## config.mk

```make
export PLATFORM = asap7
export DESIGN_NAME = conv_loader
export DESIGN_NICKNAME = d
export VERILOG_FILES = /design/src/rtl/conv_loader_pkg.sv /design/src/rtl/conv_loader_beat_counter.sv /design/src/rtl/conv_loader.sv
export SDC_FILE = /design/constraint.sdc
export NUM_CORES = 1
export LEC_CHECK = 0
export BUFFER_PORTS_ARGS = -buffer_cell BUFx4_ASAP7_75t_R
export CAP_MARGIN = 15
export CORE_MARGIN = 1
export CORE_UTILIZATION = 40
export CORNER = WC
export DETAILED_ROUTE_END_ITERATION = 10
export PLACE_DENSITY = 0.63
export SYNTH_ARGS = -nofsm -noshare
export SYNTH_HDL_FRONTEND = slang
export SYNTH_SLANG_ARGS = --single-unit
```

## constraint.sdc

```tcl
# times in ps, capacitances in fF
create_clock -name clk -period 1430 [get_ports clk]
set_clock_uncertainty 5 [all_clocks]
set_input_delay 0 -clock clk [delete_from_list [all_inputs] [get_ports clk]]
set_output_delay 0 -clock clk [all_outputs]
set_load 3 [all_outputs]
```

## src/rtl/conv_loader_pkg.sv

```systemverilog
// Shared conv package: loader state encoding and default datapath widths,
// also imported by conv_unit.
package conv_loader_pkg;

  localparam int DATA_WIDTH_DEF  = 64;
  localparam int B_LAYERPARA_DEF = 80;
  localparam int B_CNT_DEF       = 16;

  typedef enum logic [2:0] {
    ST_IDLE = 3'd0,
    ST_PARA = 3'd1,
    ST_CLR  = 3'd2,
    ST_WEI  = 3'd3,
    ST_KER  = 3'd4,
    ST_DONE = 3'd5
  } loader_state_e;

endpackage

```

## src/rtl/conv_loader_beat_counter.sv

```systemverilog
// Beat counter for one load phase: clear, count enable, and a terminal flag
// raised on the beat that reaches the target count.
module conv_loader_beat_counter #(
  parameter int B_CNT = 16
) (
  input  logic             clk,
  input  logic             rstn,
  input  logic             i_clr,
  input  logic             i_en,
  input  logic [B_CNT-1:0] i_target,
  output logic             o_last
);

  logic [B_CNT-1:0] r_count;
  logic [B_CNT:0]   w_next;

  // One extra bit so a target of 2^B_CNT-1 is reached without wrapping.
  assign w_next = {1'b0, r_count} + {{B_CNT{1'b0}}, 1'b1};
  assign o_last = i_en & (w_next == {1'b0, i_target});

  always_ff @(posedge clk) begin
    if (!rstn) begin
      r_count <= '0;
    end else if (i_clr) begin
      r_count <= '0;
    end else if (i_en) begin
      r_count <= w_next[B_CNT-1:0];
    end
  end

endmodule

```

## src/rtl/conv_loader.sv

```systemverilog
// Conv layer loader: captures a load command, writes the layer parameter word,
// clears both buffers, then forwards weight and kernel words from the stream.
module conv_loader
  import conv_loader_pkg::*;
#(
  parameter int DATA_WIDTH  = DATA_WIDTH_DEF,
  parameter int B_LAYERPARA = B_LAYERPARA_DEF,
  parameter int B_CNT       = B_CNT_DEF
) (
  input  logic                   clk,
  input  logic                   rstn,
  input  logic                   cmd_valid,
  output logic                   cmd_ready,
  input  logic [B_LAYERPARA-1:0] cmd_para,
  input  logic [B_CNT-1:0]       cmd_wb_words,
  input  logic [B_CNT-1:0]       cmd_kb_words,
  input  logic [DATA_WIDTH-1:0]  s_tdata,
  input  logic                   s_tvalid,
  output logic                   s_tready,
  output logic [B_LAYERPARA-1:0] layer_para,
  output logic                   layer_para_we,
  output logic                   wb_clr,
  output logic                   kb_clr,
  output logic                   wb_en,
  output logic                   kb_en,
  output logic [DATA_WIDTH-1:0]  mem_di,
  output logic                   busy,
  output logic                   done,
  output logic [2:0]             dbg_state
);

  loader_state_e          r_state;
  loader_state_e          w_state_nxt;
  logic [B_CNT-1:0]       r_wb_words;
  logic [B_CNT-1:0]       r_kb_words;
  logic [B_LAYERPARA-1:0] r_layer_para;
  logic [DATA_WIDTH-1:0]  r_mem_di;
  logic                   r_cmd_ready;
  logic                   r_s_tready;
  logic                   r_layer_para_we;
  logic                   r_wb_clr;
  logic                   r_kb_clr;
  logic                   r_wb_en;
  logic                   r_kb_en;
  logic                   r_busy;
  logic                   r_done;

  logic                   w_accept;
  logic                   w_beat;
  logic                   w_in_wei;
  logic                   w_in_ker;
  logic                   w_cnt_en;
  logic                   w_cnt_clr;
  logic                   w_last;
  logic [B_CNT-1:0]       w_target;

  // Handshakes: a transfer happens on a rising edge where valid and ready are
  // both high; ready never depends combinationally on valid, and valid may
  // rise or fall at any time without penalty.
  assign w_accept  = cmd_valid & r_cmd_ready;
  assign w_beat    = s_tvalid & r_s_tready;
  assign w_in_wei  = (r_state == ST_WEI);
  assign w_in_ker  = (r_state == ST_KER);
  assign w_cnt_en  = w_beat & (w_in_wei | w_in_ker);
  assign w_cnt_clr = (r_state == ST_CLR) | (w_in_wei & w_last);
  assign w_target  = w_in_ker ? r_kb_words : r_wb_words;

  conv_loader_beat_counter #(
    .B_CNT (B_CNT)
  ) u_beat_counter (
    .clk      (clk),
    .rstn     (rstn),
    .i_clr    (w_cnt_clr),
    .i_en     (w_cnt_en),
    .i_target (w_target),
    .o_last   (w_last)
  );

  always_comb begin
    w_state_nxt = r_state;
    case (r_state)
      ST_IDLE: if (w_accept) w_state_nxt = ST_PARA;
      ST_PARA: w_state_nxt = ST_CLR;
      ST_CLR: begin
        if (r_wb_words != '0)      w_state_nxt = ST_WEI;
        else if (r_kb_words != '0) w_state_nxt = ST_KER;
        else                       w_state_nxt = ST_DONE;
      end
      ST_WEI: if (w_last) w_state_nxt = (r_kb_words != '0) ? ST_KER : ST_DONE;
      ST_KER: if (w_last) w_state_nxt = ST_DONE;
      ST_DONE: w_state_nxt = ST_IDLE;
      default: w_state_nxt = ST_IDLE;
    endcase
  end

  // Strobes are registered from the next state so they line up with the
  // state they belong to; ready drops on the edge that takes the final beat.
  always_ff @(posedge clk) begin
    if (!rstn) begin
      r_state         <= ST_IDLE;
      r_wb_words      <= '0;
      r_kb_words      <= '0;
      r_layer_para    <= '0;
      r_mem_di        <= '0;
      r_cmd_ready     <= 1'b1;
      r_s_tready      <= 1'b0;
      r_layer_para_we <= 1'b0;
      r_wb_clr        <= 1'b0;
      r_kb_clr        <= 1'b0;
      r_wb_en         <= 1'b0;
      r_kb_en         <= 1'b0;
      r_busy          <= 1'b0;
      r_done          <= 1'b0;
    end else begin
      r_state         <= w_state_nxt;
      r_cmd_ready     <= (w_state_nxt == ST_IDLE);
      r_busy          <= (w_state_nxt != ST_IDLE);
      r_s_tready      <= (w_state_nxt == ST_WEI) | (w_state_nxt == ST_KER);
      r_layer_para_we <= (w_state_nxt == ST_PARA);
      r_wb_clr        <= (w_state_nxt == ST_CLR);
      r_kb_clr        <= (w_state_nxt == ST_CLR);
      r_done          <= (w_state_nxt == ST_DONE);
      r_wb_en         <= w_beat & w_in_wei;
      r_kb_en         <= w_beat & w_in_ker;
      if (w_beat) r_mem_di <= s_tdata;
      if (w_accept) begin
        r_layer_para <= cmd_para;
        r_wb_words   <= cmd_wb_words;
        r_kb_words   <= cmd_kb_words;
      end
    end
  end

  assign cmd_ready     = r_cmd_ready;
  assign s_tready      = r_s_tready;
  assign layer_para    = r_layer_para;
  assign layer_para_we = r_layer_para_we;
  assign wb_clr        = r_wb_clr;
  assign kb_clr        = r_kb_clr;
  assign wb_en         = r_wb_en;
  assign kb_en         = r_kb_en;
  assign mem_di        = r_mem_di;
  assign busy          = r_busy;
  assign done          = r_done;
  assign dbg_state     = r_state;

endmodule

```

## asap7_excerpts/config.mk

```make
# Some lines of asap7/config.mk
# The design's config.mk overrides what is set with ?=.
export DONT_USE_CELLS          = *x1p*_ASAP7* *xp*_ASAP7*
export DONT_USE_CELLS          += SDF* ICG*
export MIN_ROUTING_LAYER       ?= M2
export MIN_CLK_ROUTING_LAYER   ?= M4
export MAX_ROUTING_LAYER       ?= M7
```

## asap7_excerpts/tech.lef

```lef
# Some lines of asap7/lef/asap7_tech_1x_201209.lef
LAYER M1
  TYPE ROUTING ;
  DIRECTION VERTICAL ;
  PITCH 0.036 ;
  WIDTH 0.018 ;
END M1
LAYER M2
  TYPE ROUTING ;
  DIRECTION HORIZONTAL ;
  WIDTH 0.018 ;
  PITCH 0.045 0.036 ;
END M2
LAYER M3
  TYPE ROUTING ;
  DIRECTION VERTICAL ;
  PITCH 0.036 ;
  WIDTH 0.018 ;
END M3
LAYER M4
  TYPE ROUTING ;
  DIRECTION HORIZONTAL ;
  PITCH 0.048 ;
  WIDTH 0.024 ;
END M4
LAYER M5
  TYPE ROUTING ;
  DIRECTION VERTICAL ;
  PITCH 0.048 ;
  WIDTH 0.024 ;
END M5
LAYER M6
  TYPE ROUTING ;
  DIRECTION HORIZONTAL ;
  PITCH 0.064 ;
  WIDTH 0.032 ;
END M6
LAYER M7
  TYPE ROUTING ;
  DIRECTION VERTICAL ;
  PITCH 0.064 ;
  WIDTH 0.032 ;
  TYPE ROUTING ;
  DIRECTION VERTICAL ;
END M7
# Some lines of asap7/lef/asap7sc7p5t_28_R_1x_220121a.lef
SITE asap7sc7p5t
  CLASS CORE ;
  SIZE 0.054 BY 0.270 ;
END asap7sc7p5t
```

## asap7_excerpts/setRC.tcl

```tcl
# Some lines of asap7/setRC.tcl
# Resistance in kohm and capacitance in fF, per um of wire. Final timing uses extracted values instead.
set_layer_rc -layer M2 -resistance 4.62311E-02 -capacitance 1.84542E-01
set_layer_rc -layer M3 -resistance 3.63251E-02 -capacitance 1.53955E-01
set_layer_rc -layer M4 -resistance 2.03083E-02 -capacitance 1.89434E-01
set_layer_rc -layer M5 -resistance 1.93005E-02 -capacitance 1.71593E-01
set_layer_rc -layer M6 -resistance 1.18619E-02 -capacitance 1.76146E-01
set_layer_rc -layer M7 -resistance 1.25311E-02 -capacitance 1.47030E-01
set_wire_rc -signal -resistance 3.23151E-02 -capacitance 1.73323E-01
set_wire_rc -clock -resistance 5.13971E-02 -capacitance 1.44549E-01
```

## asap7_excerpts/cells.lib

```liberty
/* An excerpt, not the whole library; the values are those that the flow read. It holds, for a
   selection of cell families, the type with the most total area after synthesis of the first run.
   It also covers part of the worst setup path after layout of the first run. Some of that path's
   arcs have their delay table, with only the index points near the path's slews and loads. Further
   tables are examples, with their first few index points only. Units and nominal conditions, the
   same in each file, are given once. Other cells, attributes and tables are omitted. */
/* asap7/lib/NLDM/asap7sc7p5t_AO_RVT_SS_nldm_211120.lib.gz */
library (asap7sc7p5t_AO_RVT_SS_nldm_211120) {
  delay_model : table_lookup;
  capacitive_load_unit (1,ff);
  leakage_power_unit : "1pW";
  time_unit : "1ps";
  voltage_unit : "1V";
  nom_temperature : 100;
  nom_voltage : 0.63;
  operating_conditions (PVT_0P63V_100C) {
    process : 1;
    temperature : 100;
    voltage : 0.63;
  }
  lu_table_template (delay_template_7x7_x1) {
    variable_1 : input_net_transition;
    variable_2 : total_output_net_capacitance;
  }
  cell (AO21x1_ASAP7_75t_R) {
    area : 0.08748;
    leakage_power () {
      value : 1595.57;
    }
    pin (Y) {
      direction : output;
      function : "(A1 * A2) + (B)";
      timing () {
        related_pin : "A1";
        timing_sense : positive_unate;
        timing_type : combinational;
        cell_fall (delay_template_7x7_x1) {
          index_1 ("20, 40, 80");
          index_2 ("11.52, 23.04");
          values ( \
            "89.1069, 144.897", \
            "95.1715, 150.938", \
            "104.773, 160.547" \
          );
        }
      }
    }
    pin (A1) {
      direction : input;
      capacitance : 0.514506;
    }
    pin (A2) {
      direction : input;
      capacitance : 0.528252;
    }
    pin (B) {
      direction : input;
      capacitance : 0.529141;
    }
  }
}
/* asap7/lib/NLDM/asap7sc7p5t_INVBUF_RVT_SS_nldm_220122.lib.gz */
library (asap7sc7p5t_INVBUF_RVT_SS_nldm_211120) {
  lu_table_template (delay_template_7x7_x1) {
    variable_1 : input_net_transition;
    variable_2 : total_output_net_capacitance;
  }
  cell (BUFx2_ASAP7_75t_R) {
    area : 0.0729;
    leakage_power () {
      value : 1885.9;
    }
    pin (Y) {
      direction : output;
      function : "A";
      timing () {
        related_pin : "A";
        timing_sense : positive_unate;
        timing_type : combinational;
        cell_rise (delay_template_7x7_x1) {
          index_1 ("80, 160");
          index_2 ("5.76, 11.52");
          values ( \
            "62.1418, 80.8792", \
            "76.5867, 95.437" \
          );
        }
      }
    }
    pin (A) {
      direction : input;
      capacitance : 0.5065;
    }
  }
  cell (INVx1_ASAP7_75t_R) {
    area : 0.04374;
    leakage_power () {
      value : 707.158;
    }
    pin (Y) {
      direction : output;
      function : "!A";
      timing () {
        related_pin : "A";
        timing_sense : negative_unate;
        timing_type : combinational;
        cell_rise (delay_template_7x7_x1) {
          index_1 ("40, 80, 160");
          index_2 ("5.76, 11.52");
          values ( \
            "55.3468, 92.0173", \
            "70.5385, 107.323", \
            "96.2208, 137.845" \
          );
        }
      }
    }
    pin (A) {
      direction : input;
      capacitance : 0.578766;
    }
  }
}
/* asap7/lib/NLDM/asap7sc7p5t_OA_RVT_SS_nldm_211120.lib.gz */
library (asap7sc7p5t_OA_RVT_SS_nldm_211120) {
  power_lut_template (power_template_7x7_x1) {
    variable_1 : input_transition_time;
    variable_2 : total_output_net_capacitance;
  }
  cell (OA211x2_ASAP7_75t_R) {
    area : 0.11664;
    leakage_power () {
      value : 2244.72;
    }
    pin (Y) {
      direction : output;
      function : "(A1 * B * C) + (A2 * B * C)";
      internal_power () {
        related_pin : "C";
        when : "(!A1 * A2 * B)";
        rise_power (power_template_7x7_x1) {
          index_1 ("5, 10, 20");
          index_2 ("1.44, 2.88, 5.76");
          values ( \
            "0.144204, 0.147983, 0.153356", \
            "0.143526, 0.147316, 0.152739", \
            "0.142332, 0.146423, 0.15177" \
          );
        }
      }
    }
    pin (A1) {
      direction : input;
      capacitance : 0.452518;
    }
    pin (A2) {
      direction : input;
      capacitance : 0.481403;
    }
    pin (B) {
      direction : input;
      capacitance : 0.364942;
    }
    pin (C) {
      direction : input;
      capacitance : 0.375156;
    }
  }
}
/* asap7/lib/NLDM/asap7sc7p5t_SEQ_RVT_SS_nldm_220123.lib */
library (asap7sc7p5t_SEQ_RVT_SS_nldm_220123) {
  lu_table_template (delay_template_7x7) {
    variable_1 : input_net_transition;
    variable_2 : total_output_net_capacitance;
  }
  power_lut_template (passive_power_template_7x1) {
    variable_1 : input_transition_time;
  }
  cell (DFFHQNx1_ASAP7_75t_R) {
    area : 0.2916;
    leakage_power () {
      value : 3148.24;
    }
    pin (QN) {
      direction : output;
      function : "IQN";
      timing () {
        related_pin : "CLK";
        timing_sense : non_unate;
        timing_type : rising_edge;
        cell_fall (delay_template_7x7) {
          index_1 ("20, 40, 80");
          index_2 ("0.72, 1.44");
          values ( \
            "74.375, 82.6789", \
            "81.2066, 89.5065", \
            "91.8459, 100.137" \
          );
        }
      }
    }
    pin (CLK) {
      direction : input;
      capacitance : 0.446638;
      internal_power () {
        when : "(!D * !QN)";
        fall_power (passive_power_template_7x1) {
          index_1 ("5, 10, 20");
          values ( \
            "0.451302, 0.449199, 0.445102" \
          );
        }
      }
    }
    pin (D) {
      direction : input;
      capacitance : 0.524726;
    }
    ff (IQN,IQNN) {
      clocked_on : "CLK";
      next_state : "!D";
    }
  }
}
/* asap7/lib/NLDM/asap7sc7p5t_SIMPLE_RVT_SS_nldm_211120.lib.gz */
library (asap7sc7p5t_SIMPLE_RVT_SS_nldm_211120) {
  lu_table_template (delay_template_7x7_x1) {
    variable_1 : input_net_transition;
    variable_2 : total_output_net_capacitance;
  }
  cell (NAND2x1_ASAP7_75t_R) {
    area : 0.08748;
    pin (Y) {
      direction : output;
      function : "(!A) + (!B)";
      timing () {
        related_pin : "A";
        timing_sense : negative_unate;
        timing_type : combinational;
        cell_fall (delay_template_7x7_x1) {
          index_1 ("80, 160, 320");
          index_2 ("2.88, 5.76");
          values ( \
            "37.6811, 52.6073", \
            "48.7152, 67.6634", \
            "62.3365, 88.6727" \
          );
        }
      }
    }
    pin (A) {
      direction : input;
      capacitance : 0.924899;
    }
    pin (B) {
      direction : input;
      capacitance : 0.924444;
    }
  }
}
```

# Word-level counts from Yosys, hierarchy flattened
# Index checks and enable logic that the tools add are counted.
# classes
add_sub_neg	1
n_eq_ne	10
mux	7
bitwise_logic	11
n_reduce_logical	6
# ops
op	n
nonzero test 16 bit	2
adder 16 x 1 -> 17 bit, second input constant	1
equality test 17 x 16 -> 1 bit	1
2-to-1 mux 16 bit	1
case mux 3 bit (5 select lines)	1
equality test 3 x 2 -> 1 bit, second input constant	4
2-to-1 mux 3 bit	4
equality test 3 bit, second input constant	3
bitwise AND 1 bit	7
equality test 3 x 1 -> 1 bit, second input constant	2
logical NOT 3 bit	2
bitwise OR 1 bit	3
nonzero test 3 bit	1
OR reduction 2 bit	1
2-to-1 mux 1 bit	1
inverter 1 bit	1
# totals
register_bits	203
in_bits	180

# Depth between registers and ports, before layout
# Gate-level depths: netlist of the first run.
# depth
depth_word	8
ltp_mapped	12
ltp_nobuf	9

# Modules after synthesis
# From an unflattened synthesis of the first run, not the netlist that was laid out.
# hier_totals
hier_cells	1172
area_unflattened_um2	141.995
# by_module_without_submodules
module	instances	cells_per_inst	area_each_um2
conv_loader	1	1031	124.090
conv_loader_beat_counter	1	141	17.904

# Worst setup path after synthesis of the first run
# No wires, ideal clock.
# synth_path
path_type	flip-flop to flip-flop
start	reg u_beat_counter.r_count[1]
end	reg u_beat_counter.r_count[12]
setup_time_ps	8.2
arrival_ps	681.9
required_time_ps	1416.8
path_slack_ps	734.8
path_stages_with_launch	12
path_buffers	2
path_cell_list	DFFHQNx1 > BUFx3 > OR4x1 > OR2x2 > OR5x1 > XNOR2x1 > OR4x1 > OR5x1 > OAI21x1 > AOI21x1 > OA211x2 > BUFx3
# synth_via
elab_chain_len	6
# synth_rtl
item	line_no	text
start, declared	conv_loader_beat_counter.sv:14	logic [B_CNT-1:0] r_count;
start signal, assigned	conv_loader_beat_counter.sv:27	r_count <= w_next[B_CNT-1:0];
adder 16 x 1 -> 17 bit *	conv_loader_beat_counter.sv:18	assign w_next = {1'b0, r_count} + {{B_CNT{1'b0}}, 1'b1};
equality test 17 x 16 -> 1 bit	conv_loader_beat_counter.sv:19	assign o_last = i_en & (w_next == {1'b0, i_target});
bitwise AND 1 bit	conv_loader_beat_counter.sv:19	
bitwise AND 1 bit	conv_loader.sv:65	assign w_cnt_clr = (r_state == ST_CLR) | (w_in_wei & w_last);
bitwise OR 1 bit	conv_loader.sv:65	
OR reduction 2 bit (no line)	n/a	
# Every way passes the cells marked *; elsewhere a longest branch is shown, timed or not.
# A chain may end at the register's enable or synchronous reset.

# Worst setup path after layout of the first run
# layout_path
start	reg r_state[2], in the netlist dbg_state[2]
end	reg u_beat_counter.r_count[12]
# layout_via
elab_chain_len	7
elab_cells_between_ends	11
cone_classes	4 x eq/ne; 1 x mux; 5 x bitwise; 1 x reduce/logical
# layout_rtl
item	line_no	text
start, declared	conv_loader.sv:32	loader_state_e r_state;
start signal, assigned	conv_loader.sv:115	r_state <= w_state_nxt;
equality test 3 bit / equality test 3 x 2 -> 1 bit (equally long branches)	conv_loader.sv:63, conv_loader.sv:62	
2-to-1 mux 16 bit / bitwise OR 1 bit (equally long branches)	conv_loader.sv:66, conv_loader.sv:64	
equality test 17 x 16 -> 1 bit / bitwise AND 1 bit (equally long branches)	conv_loader_beat_counter.sv:19, conv_loader.sv:64	
bitwise AND 1 bit	conv_loader_beat_counter.sv:19	
bitwise AND 1 bit	conv_loader.sv:65	
bitwise OR 1 bit	conv_loader.sv:65	
OR reduction 2 bit (no line)	n/a	
# Several ways; a longest one is shown, not always the timed one.

# Use of the excerpt's cells after synthesis of the first run
# synth_cells_by_type
lib_cell	n	total_area_um2
DFFHQNx1	203	59.195
OA211x2	191	22.278
BUFx2	268	19.537
AO21x1	173	15.134
INVx1	185	8.092
NAND2x1	30	2.624
other types (22)	180	19.216
total	1230	146.077

# Cell delays on the worst setup path of the routed design of the first run
# Loads are pin plus wire capacitance. Wire resistance can move a delay away from a plain table lookup.
# layout_path_start
path_type	flip-flop to flip-flop
launch_clock_arrival_ps	144.8
# layout_arcs
lib_cell	arc	edge_in_out	input_wire_delay_ps	input_transition_ps	load_cap_fF	cell_delay_ps	t_out_ps
DFFHQNx1	CLK->QN	rise->fall	0.0	22.6	0.52	72.9	217.7
BUFx2	A->Y	fall->fall	0.0	27.3	16.68	72.3	290.0
INVx1	A->Y	fall->rise	3.3	97.9	6.51	80.9	374.2
BUFx2	A->Y	rise->rise	1.0	112.7	11.17	84.8	460.1
NAND2x1	A->Y	rise->fall	0.5	89.5	5.29	51.6	512.2
AO21x1	A1->Y	fall->fall	0.5	79.6	16.93	126.9	639.6
OR4x1	B->Y	fall->fall	6.5	190.6	0.49	81.0	727.1
OR5x1	C->Y	fall->fall	0.0	23.5	4.31	97.4	824.5
OAI21x1	A2->Y	fall->rise	0.9	66.4	2.67	42.0	867.4
AOI21x1	A2->Y	rise->fall	0.1	57.0	9.69	62.6	930.1
OA211x2	B->Y	fall->fall	2.5	105.3	0.55	84.1	1016.7
# layout_path_end
arrival_ps	1016.7
required_time_ps	1557.4
path_slack_ps	540.7

==> out/qor.txt, run 1 <==
Crit path arrival time -> 1017 ps
Clk buf depth -> 3
Crit end category -> flop
Critical path required time -> 1557 ps
WHS -> -16.8 ps
Yosys top cell by area -> DFFHQNx1
Top-count cell post-synth -> BUFx2
Die Span Y -> 21.1 µm
Max_cap viols -> 0
Final Critical Period -> 889 ps
M4 Resource Use GR -> 4.85%
YS warnings -> 1
M2 Use GR -> 23.3%
Synth-to-layout area growth -> 50.9%
Final core occ -> 61.2%
RSZ-0062 raised after global routing -> no
DR WL/cell -> 2.07 µm
Synth area leaders -> DFFHQNx1 (41%), OA211x2 (15%), BUFx2 (13%), AO21x1 (10%), INVx1 (5.5%)
Distinct cells, synth -> 28
Largest family of logic cells by synthesized area -> compound AO/OA/AOI/OAI gates
Initial Util -> 40.5%
M3 Usage GRT -> 18.5%
CTS root buffer -> BUFx4
Gr ovfl total -> 0
Detail Route Antenna Nets -> 0
TNS Setup -> 0 ps
Syn Inst Count -> 1230
Adder-Cell Fraction of Synth Area -> 0%
Worst slew pin tran -> 271 ps
Dpl cells -> 1442
Simple-gate share of the synthesized area -> 10.0%
TritonCTS clock tree -> done
Fraction of layout cells with a size suffix above 1 -> 64.9%
DR DRC count -> 0
Largest net degree at the start of global routing -> 104
Final net count -> 2170
Xor and xnor fraction of the mapped netlist area -> 2.10%
Setup violators final -> 0
Compound-gate portion of the synthesized area -> 28.2%
Clock Pin Slew Worst Setup and Hold Paths -> 24 ps
DP HPWL -> 2.47 mm
Top Ports -> 336
Failing checks -> hold timing
TritonCTS Sinks -> 203
First-pass GRT wire length -> 5.96 mm
Vias per cell -> 6.63
#FFs+latches synth -> 203
Die X -> 21.1 µm
Ant. Diodes -> 0
Avg Synthesized Cell Area -> 0.119 µm²
Critical path fanouts, max -> 25
Share of the synthesized area in the top cell type -> 40.5%
Status -> finished, violations left
FF-to-FF path depth -> 10
Synth top cells by count -> BUFx2 (268), DFFHQNx1 (203), OA211x2 (191), INVx1 (185), AO21x1 (173)
Sequential fraction of the synthesis area -> 40.5%
PwrDens -> 2430 mW/mm²
Worst-Skew Late Latency -> 148 ps
Final Max Tran Viols -> 0
Share of flip-flops with an asynchronous set or reset -> 0%
Startpoint Class -> flop
Vias -> 14240
Final std cells w/o fill -> 2148
Slew margin rel. -> 15.4%
Grt peak-use layer -> M2
Full die area -> 446 µm²
F_max -> 1.12 GHz
Syn Nets -> 1410
Worst min-delay path class -> in -> reg
Drt pass-1 iters -> 4
Rows -> 70
Fin. Hold Viols -> 117
Fin crit share -> 62.2%
PortBufs -> 335
Worst Hold Depth -> 5
Peak supply drop -> 723 µV
Gp weighted congestion -> 0.557
Drt initial violations -> 281
Final WL -> 4.45 mm
Crit Path Category -> reg -> reg
H-Tree Depth -> 1
Vias in the first global route -> 11225
Core Area -> 360 µm²
Synthesized cell area -> 146 µm²
CTS Buf Count -> 27
Main synth FF type -> DFFHQNx1
All-layer global routing usage -> 10.0%
Leak -> 3240 nW
cells by family after synthesis:
logic type      after synthesis
buf+inv                     458
compound gates              395
flops                       203
simple gates                155
xor+xnor                     19
layout by cell type (no fill, tap or decap), types with 2 or more instances in the layout:
cell / Yosys / final
NAND2x1: 30 / 30
BUFx3: 5 / 3
OR5x1: 3 / 3
NOR3x1: 3 / 3
BUFx10: 0 / 2
BUFx4: 0 / 338
BUFx4f: 0 / 10
BUFx5: 0 / 2
OR3x1: 21 / 21
AND2x2: 21 / 21
OA21x2: 11 / 11
NOR2x1: 6 / 6
AND3x1: 24 / 24
AND5x1: 4 / 4
OA211x2: 191 / 191
AO21x1: 173 / 173
BUFx2: 268 / 670
NAND3x1: 2 / 2
XNOR2x2: 11 / 11
AND4x1: 18 / 18
OR2x2: 7 / 7
BUFx8: 0 / 24
DFFHQNx1: 203 / 203
XOR2x2: 7 / 7
INVx1: 185 / 183
OAI21x1: 14 / 14
OR4x1: 16 / 16
AOI21x1: 2 / 2
worst max-delay path, cell delays in order, from the launching register on:
cell and delay [ps]:
DFFHQNx1 73, BUFx2 72, INVx1 81, BUFx2 85
NAND2x1 52, AO21x1 127, OR4x1 81, OR5x1 97
OAI21x1 42, AOI21x1 63, OA211x2 84
stage by stage:
stage | instance area [µm²] | total power [mW] | setup slack [ps]
final | 220 | 0.535 | 541
after global placement | 165 | 0.374 | 569
after floorplan | 146 | 0.343 | 735
after CTS | 194 | 0.510 | 551
after global routing | 220 | 0.551 | 510
after detailed placement | 165 | 0.374 | 560
sequential cells by signal (all words and copies together) (netlist names):
register                cells
dbg_state                   3
kb_clr                      1
layer_para_we               1
kb_en                       1
u_beat_counter.r_count     16
done                        1
s_tready                    1
wb_en                       1
cmd_ready                   1
busy                        1
mem_di                     64
r_kb_words                 16
r_wb_words                 16
layer_para                 80
final timing paths:
check	slack, ps	end	startpoint
max reg2reg	541	u_beat_counter.r_count[12]	dbg_state[2]
max	541	u_beat_counter.r_count[12]	dbg_state[2]
min	-17	layer_para[25]	cmd_para[25]
min reg2reg	116	kb_clr	dbg_state[1]
final cells by class:
class | count | area [µm²]
Fill cell | 1580 | 140
Timing Repair Buffer | 1004 | 83.1
Sequential cell | 203 | 59.2
Multi-Input combinational cell | 569 | 58.8
Inverter | 185 | 8.14
Clock buffer | 46 | 6.95
Tap cell | 140 | 4.08
Clock inverter | 1 | 0.117
metal layers:
layer | up-vias | wire length [µm]
M5 | 2 | 178
M7 | - | 3
M1 | 5499 | -
M4 | 191 | 535
M6 | 2 | 0
M3 | 1085 | 2140
M2 | 7461 | 1600
power by group:
group	internal, mW	switching (mW)
registers	0.174	0.0105
clock network	0.0708	0.0493
logic	0.125	0.102
repair_timing:
| action | 4_1_cts | 5_1_grt |
|---|---|---|
| hold buffers | 300 | 359 |
| setup buffers | 0 | 0 |
| gates resized for setup | 0 | 0 |
| endpoints found under the hold margin | 181 | 180 |
Power figures use the tool's default switching activity.
==> inputs of run 2 (changes only) <==
PLACE_DENSITY = 0.66   (was 0.63)
clock period = 710 ps   (was 1430 ps; I/O delays follow)
==> out/qor.txt, run 2 (same netlist as run 1, synthesis figures left out) <==
Slew margin rel. -> 14.2%
DR WL/cell -> 2.08 µm
Most common cell on crit path -> OR4x1
Crit end category -> flop
First-pass GRT wire length -> 6.04 mm
Final WL -> 4.52 mm
Vias -> 14412
TritonCTS clock tree -> done
Ant. Diodes -> 0
Leak -> 3270 nW
Vias per cell -> 6.62
Switching Share -> 30.6%
Core Area -> 360 µm²
Crit path arrival time -> 794 ps
Crit Path Category -> reg -> reg
Peak supply drop -> 1790 µV
Combinational fraction of design power -> 44.5%
Fin. Hold Viols -> 71
CTS Buf Count -> 27
Critical path required time -> 824 ps
Final Max Tran Viols -> 0
PwrDens -> 4770 mW/mm²
Die X -> 21.1 µm
M2 wire length -> 1.62 mm
Sequential share of power -> 35.1%
Critical path fanouts, max -> 13
Int Pwr -> 0.731 mW
Clock Pin Slew Worst Setup and Hold Paths -> 24 ps
Detail Route Antenna Nets -> 0
F_max -> 1.47 GHz
Drt initial violations -> 268
Fraction of layout cells with a size suffix above 1 -> 65.4%
TNS Setup -> 0 ps
FILL cells -> 1546
Post-CTS Setup Bufs -> 0
H-Tree Depth -> 1
Gp weighted congestion -> 0.561
Final Critical Period -> 679 ps
Cts repair resizes -> 0
CTS root buffer -> BUFx4
Worst setup margin -> 30.6 ps
Final core occ -> 61.7%
Largest net degree at the start of global routing -> 101
RSZ-0062 raised after global routing -> no
Buf/Inv on CP -> 2
PortBufs -> 335
Full die area -> 446 µm²
Largest stage delay, worst path -> 92 ps
Final net count -> 2200
Synth-to-layout area growth -> 52.1%
Clk buf depth -> 3
Fin crit share -> 95.7%
Worst-Skew Late Latency -> 144 ps
Vias in the first global route -> 11390
Net Switching -> 0.325 mW
Startpoint Class -> flop
DP HPWL -> 2.50 mm
Worst min-delay path class -> in -> reg
M4 WL -> 576 µm
M3 wire length -> 2.14 mm
Failing checks -> hold timing
Most frequent cells in the layout -> BUFx2 (699), BUFx4 (338), DFFHQNx1 (203)
Crit-path cells -> OR4x1, BUFx2, OR4x1, AND3x1, OR4x1, OR5x1, BUFx2, OA21x2, AO21x1, NAND2x1
CP max stage cell -> OR4x1
Multi-input logic area -> 58.8 µm²
Die Span Y -> 21.1 µm
Clock group share of total power -> 20.5%
WHS -> -12.9 ps
Cell family with most CP delay -> simple AND/OR/NAND/NOR gates
Reg area -> 59.2 µm²
Pre-CTS setup slack -> 33.7 ps
Status -> finished, violations left
TritonCTS Sinks -> 203
Drt pass-1 iters -> 4
Top Ports -> 336
DR DRC count -> 0
Max reg flops -> 80
Worst slew pin tran -> 274 ps
Max_cap viols -> 0
All-layer global routing usage -> 10.2%
Most common cell after layout, fill and taps aside -> BUFx2
Initial Util -> 40.5%
Gr ovfl total -> 0
Setup violators final -> 0
Rows -> 70
[run 2: cell count changes in the layout (fill, tap and decap cells not counted), sizes merged]
| cell | previous run | this run |
|---|---|---|
| BUF | 1050 | 1079 |
| INV | 186 | 185 |
[run 2: area by class of cell]
| class | count | area share, % |
|---|---|---|
| Clock buffer | 45 | 2.76 |
| Inverter | 185 | 3.66 |
| Multi-Input combinational cell | 569 | 26.5 |
| Sequential cell | 203 | 26.6 |
| Tap cell | 140 | 1.84 |
| Timing Repair Buffer | 1034 | 38.6 |
[run 2: path summary, 6_finish.rpt]
check                                               start              to  slack, ps  cells after the start
worst min register to register               dbg_state[1]          kb_clr        127                      2
worst max-delay path            u_beat_counter.r_count[3]            busy         31                     10
worst max register to register  u_beat_counter.r_count[3]            busy         31                     10
worst min-delay path                         cmd_para[72]  layer_para[72]        -13                      5
[run 2: per-stage QoR]
stage                     cells  cell area [µm²]  hold slack, ps  total power [mW]
after detailed placement   1463              167            62.8             0.755
final                      2176              222           -12.9              1.06
after CTS                  1811              195           -92.6              1.00
after global routing       2176              222           -23.4              1.09
after global placement     1463              167            62.4             0.754
after floorplan            1230              146            38.6             0.688
[run 2: timing repair]
| item | 4_1_cts | 5_1_grt |
|---|---|---|
| endpoints found under the setup margin | 0 | 0 |
| hold buffers | 303 | 364 |
| hold endpoints to repair | 183 | 183 |
[run 2: power by group through the flow]
| stage | Combinational (mW) | Clock [mW] | Sequential [mW] |
|---|---|---|---|
| 5_1_grt | 0.489 | 0.228 | 0.373 |
| 3_5_place_dp | 0.376 | 0 | 0.379 |
| 4_1_cts | 0.416 | 0.218 | 0.370 |
| 3_3_place_gp | 0.374 | 0 | 0.379 |
| 2_1_floorplan | 0.312 | 0 | 0.376 |
| 6_report | 0.471 | 0.217 | 0.371 |
[run 2: worst register-to-register path, stage delays in order, from the launching register on]
cell	delay (ps)
DFFHQNx1	83
OR4x1	73
BUFx2	61
OR4x1	92
AND3x1	36
OR4x1	58
OR5x1	84
BUFx2	45
OA21x2	42
AO21x1	48
NAND2x1	28
[run 2: metal layers]
metal  part of all wire (%)  vias up  GRT usage [%]
M5                      4.0        0           3.23
M3                       47     1188           18.3
M1                        -     5556              -
M2                       36     7473           23.9
M4                       13      195           4.74
M6                        0        0              0
M7                        0        -              0
==> inputs of run 3 (changes only) <==
MAX_ROUTING_LAYER = M5   (was not set)
==> out/qor.txt, run 3 (same netlist as run 1, synthesis figures left out) <==
Status -> finished, violations left
Failing checks -> hold timing, slew limit
Ant. Diodes -> 0
R2R Setup Slk -> 34 ps
F_max -> 1.48 GHz
Crit end category -> flop
Final net count -> 2198
TritonCTS clock tree -> done
Max reg flops -> 80
Rows -> 70
Drt pass-1 iters -> 4
M3 wire length -> 2.19 mm
Most common cell after layout, fill and taps aside -> BUFx2
Most common cell on crit path -> OR4x1
Synth-to-layout area growth -> 52.1%
CTS Buf Count -> 26
Crit path arrival time -> 789 ps
Crit-path cells -> OR4x1, BUFx2, OR4x1, AND3x1, OR4x1, OR5x1, BUFx2, OA21x2, AO21x1, NAND2x1
Max_cap viols -> 0
Peak supply drop -> 1350 µV
Die Span Y -> 21.1 µm
PwrDens -> 4800 mW/mm²
Dpl cell area -> 167 µm²
FILL cells -> 1548
Setup violators final -> 0
TritonCTS Sinks -> 203
RR Endpoint -> busy
Vias per cell -> 6.55
Critical path required time -> 823 ps
TNS Setup -> 0 ps
Vias in the first global route -> 11576
Final WL -> 4.55 mm
Post-CTS Setup Bufs -> 0
Fin. Hold Viols -> 50
Gp weighted congestion -> 0.610
Startpoint Class -> flop
Top Ports -> 336
Clk buf depth -> 3
DR WL/cell -> 2.09 µm
Full die area -> 446 µm²
R2r startpoint -> u_beat_counter.r_count[2]
Clock Pin Slew Worst Setup and Hold Paths -> 23 ps
Worst-Skew Late Latency -> 143 ps
WHS -> -12.6 ps
M4 WL -> 520 µm
CP max stage cell -> OR4x1
Crit. Startpoint -> u_beat_counter.r_count[2]
Top Layer Used -> M5
Gr ovfl total -> 0
Leak -> 3270 nW
FF-to-FF path depth -> 10
DR DRC count -> 0
RSZ-0062 raised after global routing -> no
All-layer global routing usage -> 13.2%
Worst min-delay path class -> in -> reg
Fin crit share -> 95.2%
Pre-CTS setup slack -> 32.2 ps
Vias -> 14246
Drt initial violations -> 341
Worst Hold Depth -> 5
Worst setup margin -> 33.9 ps
Slew margin rel. -> -23.5%
Post-Layout Inst Area -> 222 µm²
Final Max Tran Viols -> 63
Largest stage delay, worst path -> 91 ps
DP HPWL -> 2.49 mm
Final Critical Period -> 676 ps
Fraction of layout cells with a size suffix above 1 -> 65.4%
H-Tree Depth -> 1
Most frequent cells in the layout -> BUFx2 (701), BUFx4 (338), DFFHQNx1 (203)
Crit Path Category -> reg -> reg
PortBufs -> 335
Detail Route Antenna Nets -> 0
Critical Path Sink -> busy
CTS root buffer -> BUFx4
Die X -> 21.1 µm
Critical path fanouts, max -> 13
First-pass GRT wire length -> 6.05 mm
Largest net degree at the start of global routing -> 101
M2 wire length -> 1.65 mm
Core Area -> 360 µm²
Initial Util -> 40.5%
Worst slew pin tran -> 395 ps
## run 3: per-layer routing
| metal | vias to the layer above | track usage (%) |
|---|---|---|
| M7 | - | - |
| M6 | 0 | - |
| M5 | 0 | 2.71 |
| M4 | 222 | 4.78 |
| M3 | 1074 | 18.9 |
| M2 | 7395 | 23.4 |
| M1 | 5555 | - |
## run 3: final cells by class
type | instances | area [µm²] | area share, %
sequential | 203 | 59.2 | 26.6
timing repair buffer | 1033 | 85.5 | 38.5
clock buffer | 46 | 6.43 | 2.89
multi-input combinational | 569 | 58.8 | 26.5
tap | 140 | 4.08 | 1.84
inverter | 185 | 8.14 | 3.66
## run 3: worst min-delay path by stage
stage	from	endpoint	slack [ps]
floorplan	rstn	busy	39
finish	cmd_wb_words[1]	r_wb_words[1]	-13
detailed placement	cmd_para[61]	layer_para[61]	63
global placement	cmd_para[67]	layer_para[67]	62
global route	cmd_kb_words[7]	r_kb_words[7]	-23
CTS	cmd_para[62]	layer_para[62]	-91
## run 3: metrics by stage
stage / std cells / total power, mW / util [%] / hold slack (ps)
final: 2176 / 1.07 / 61.7 / -12.6
after global routing: 2176 / 1.10 / 61.7 / -23.1
after CTS: 1813 / 1.01 / 54.3 / -90.7
after detailed placement: 1464 / 0.757 / 46.4 / 62.8
after global placement: 1464 / 0.755 / 46.4 / 62.4
after floorplan: 1230 / 0.688 / - / 38.6
## run 3: critical path: cells and delay by family (launching register included)
family	cells	cell delay [ps]
flip-flops	1	81
buffers and inverters	2	106
AND/OR/NAND/NOR	6	368
AO/OA/AOI/OAI	2	91
## run 3: repair_timing
item | 4_1_cts | 5_1_grt
endpoints found under the hold margin | 183 | 183
hold buffers | 303 | 363
gates resized for setup | 0 | 0
## run 3: power breakdown
group / total (mW) / internal (mW) / switching [mW]
Combinational: 0.469 / 0.258 / 0.208
Clock: 0.225 / 0.129 / 0.0960
Sequential: 0.371 / 0.350 / 0.0206
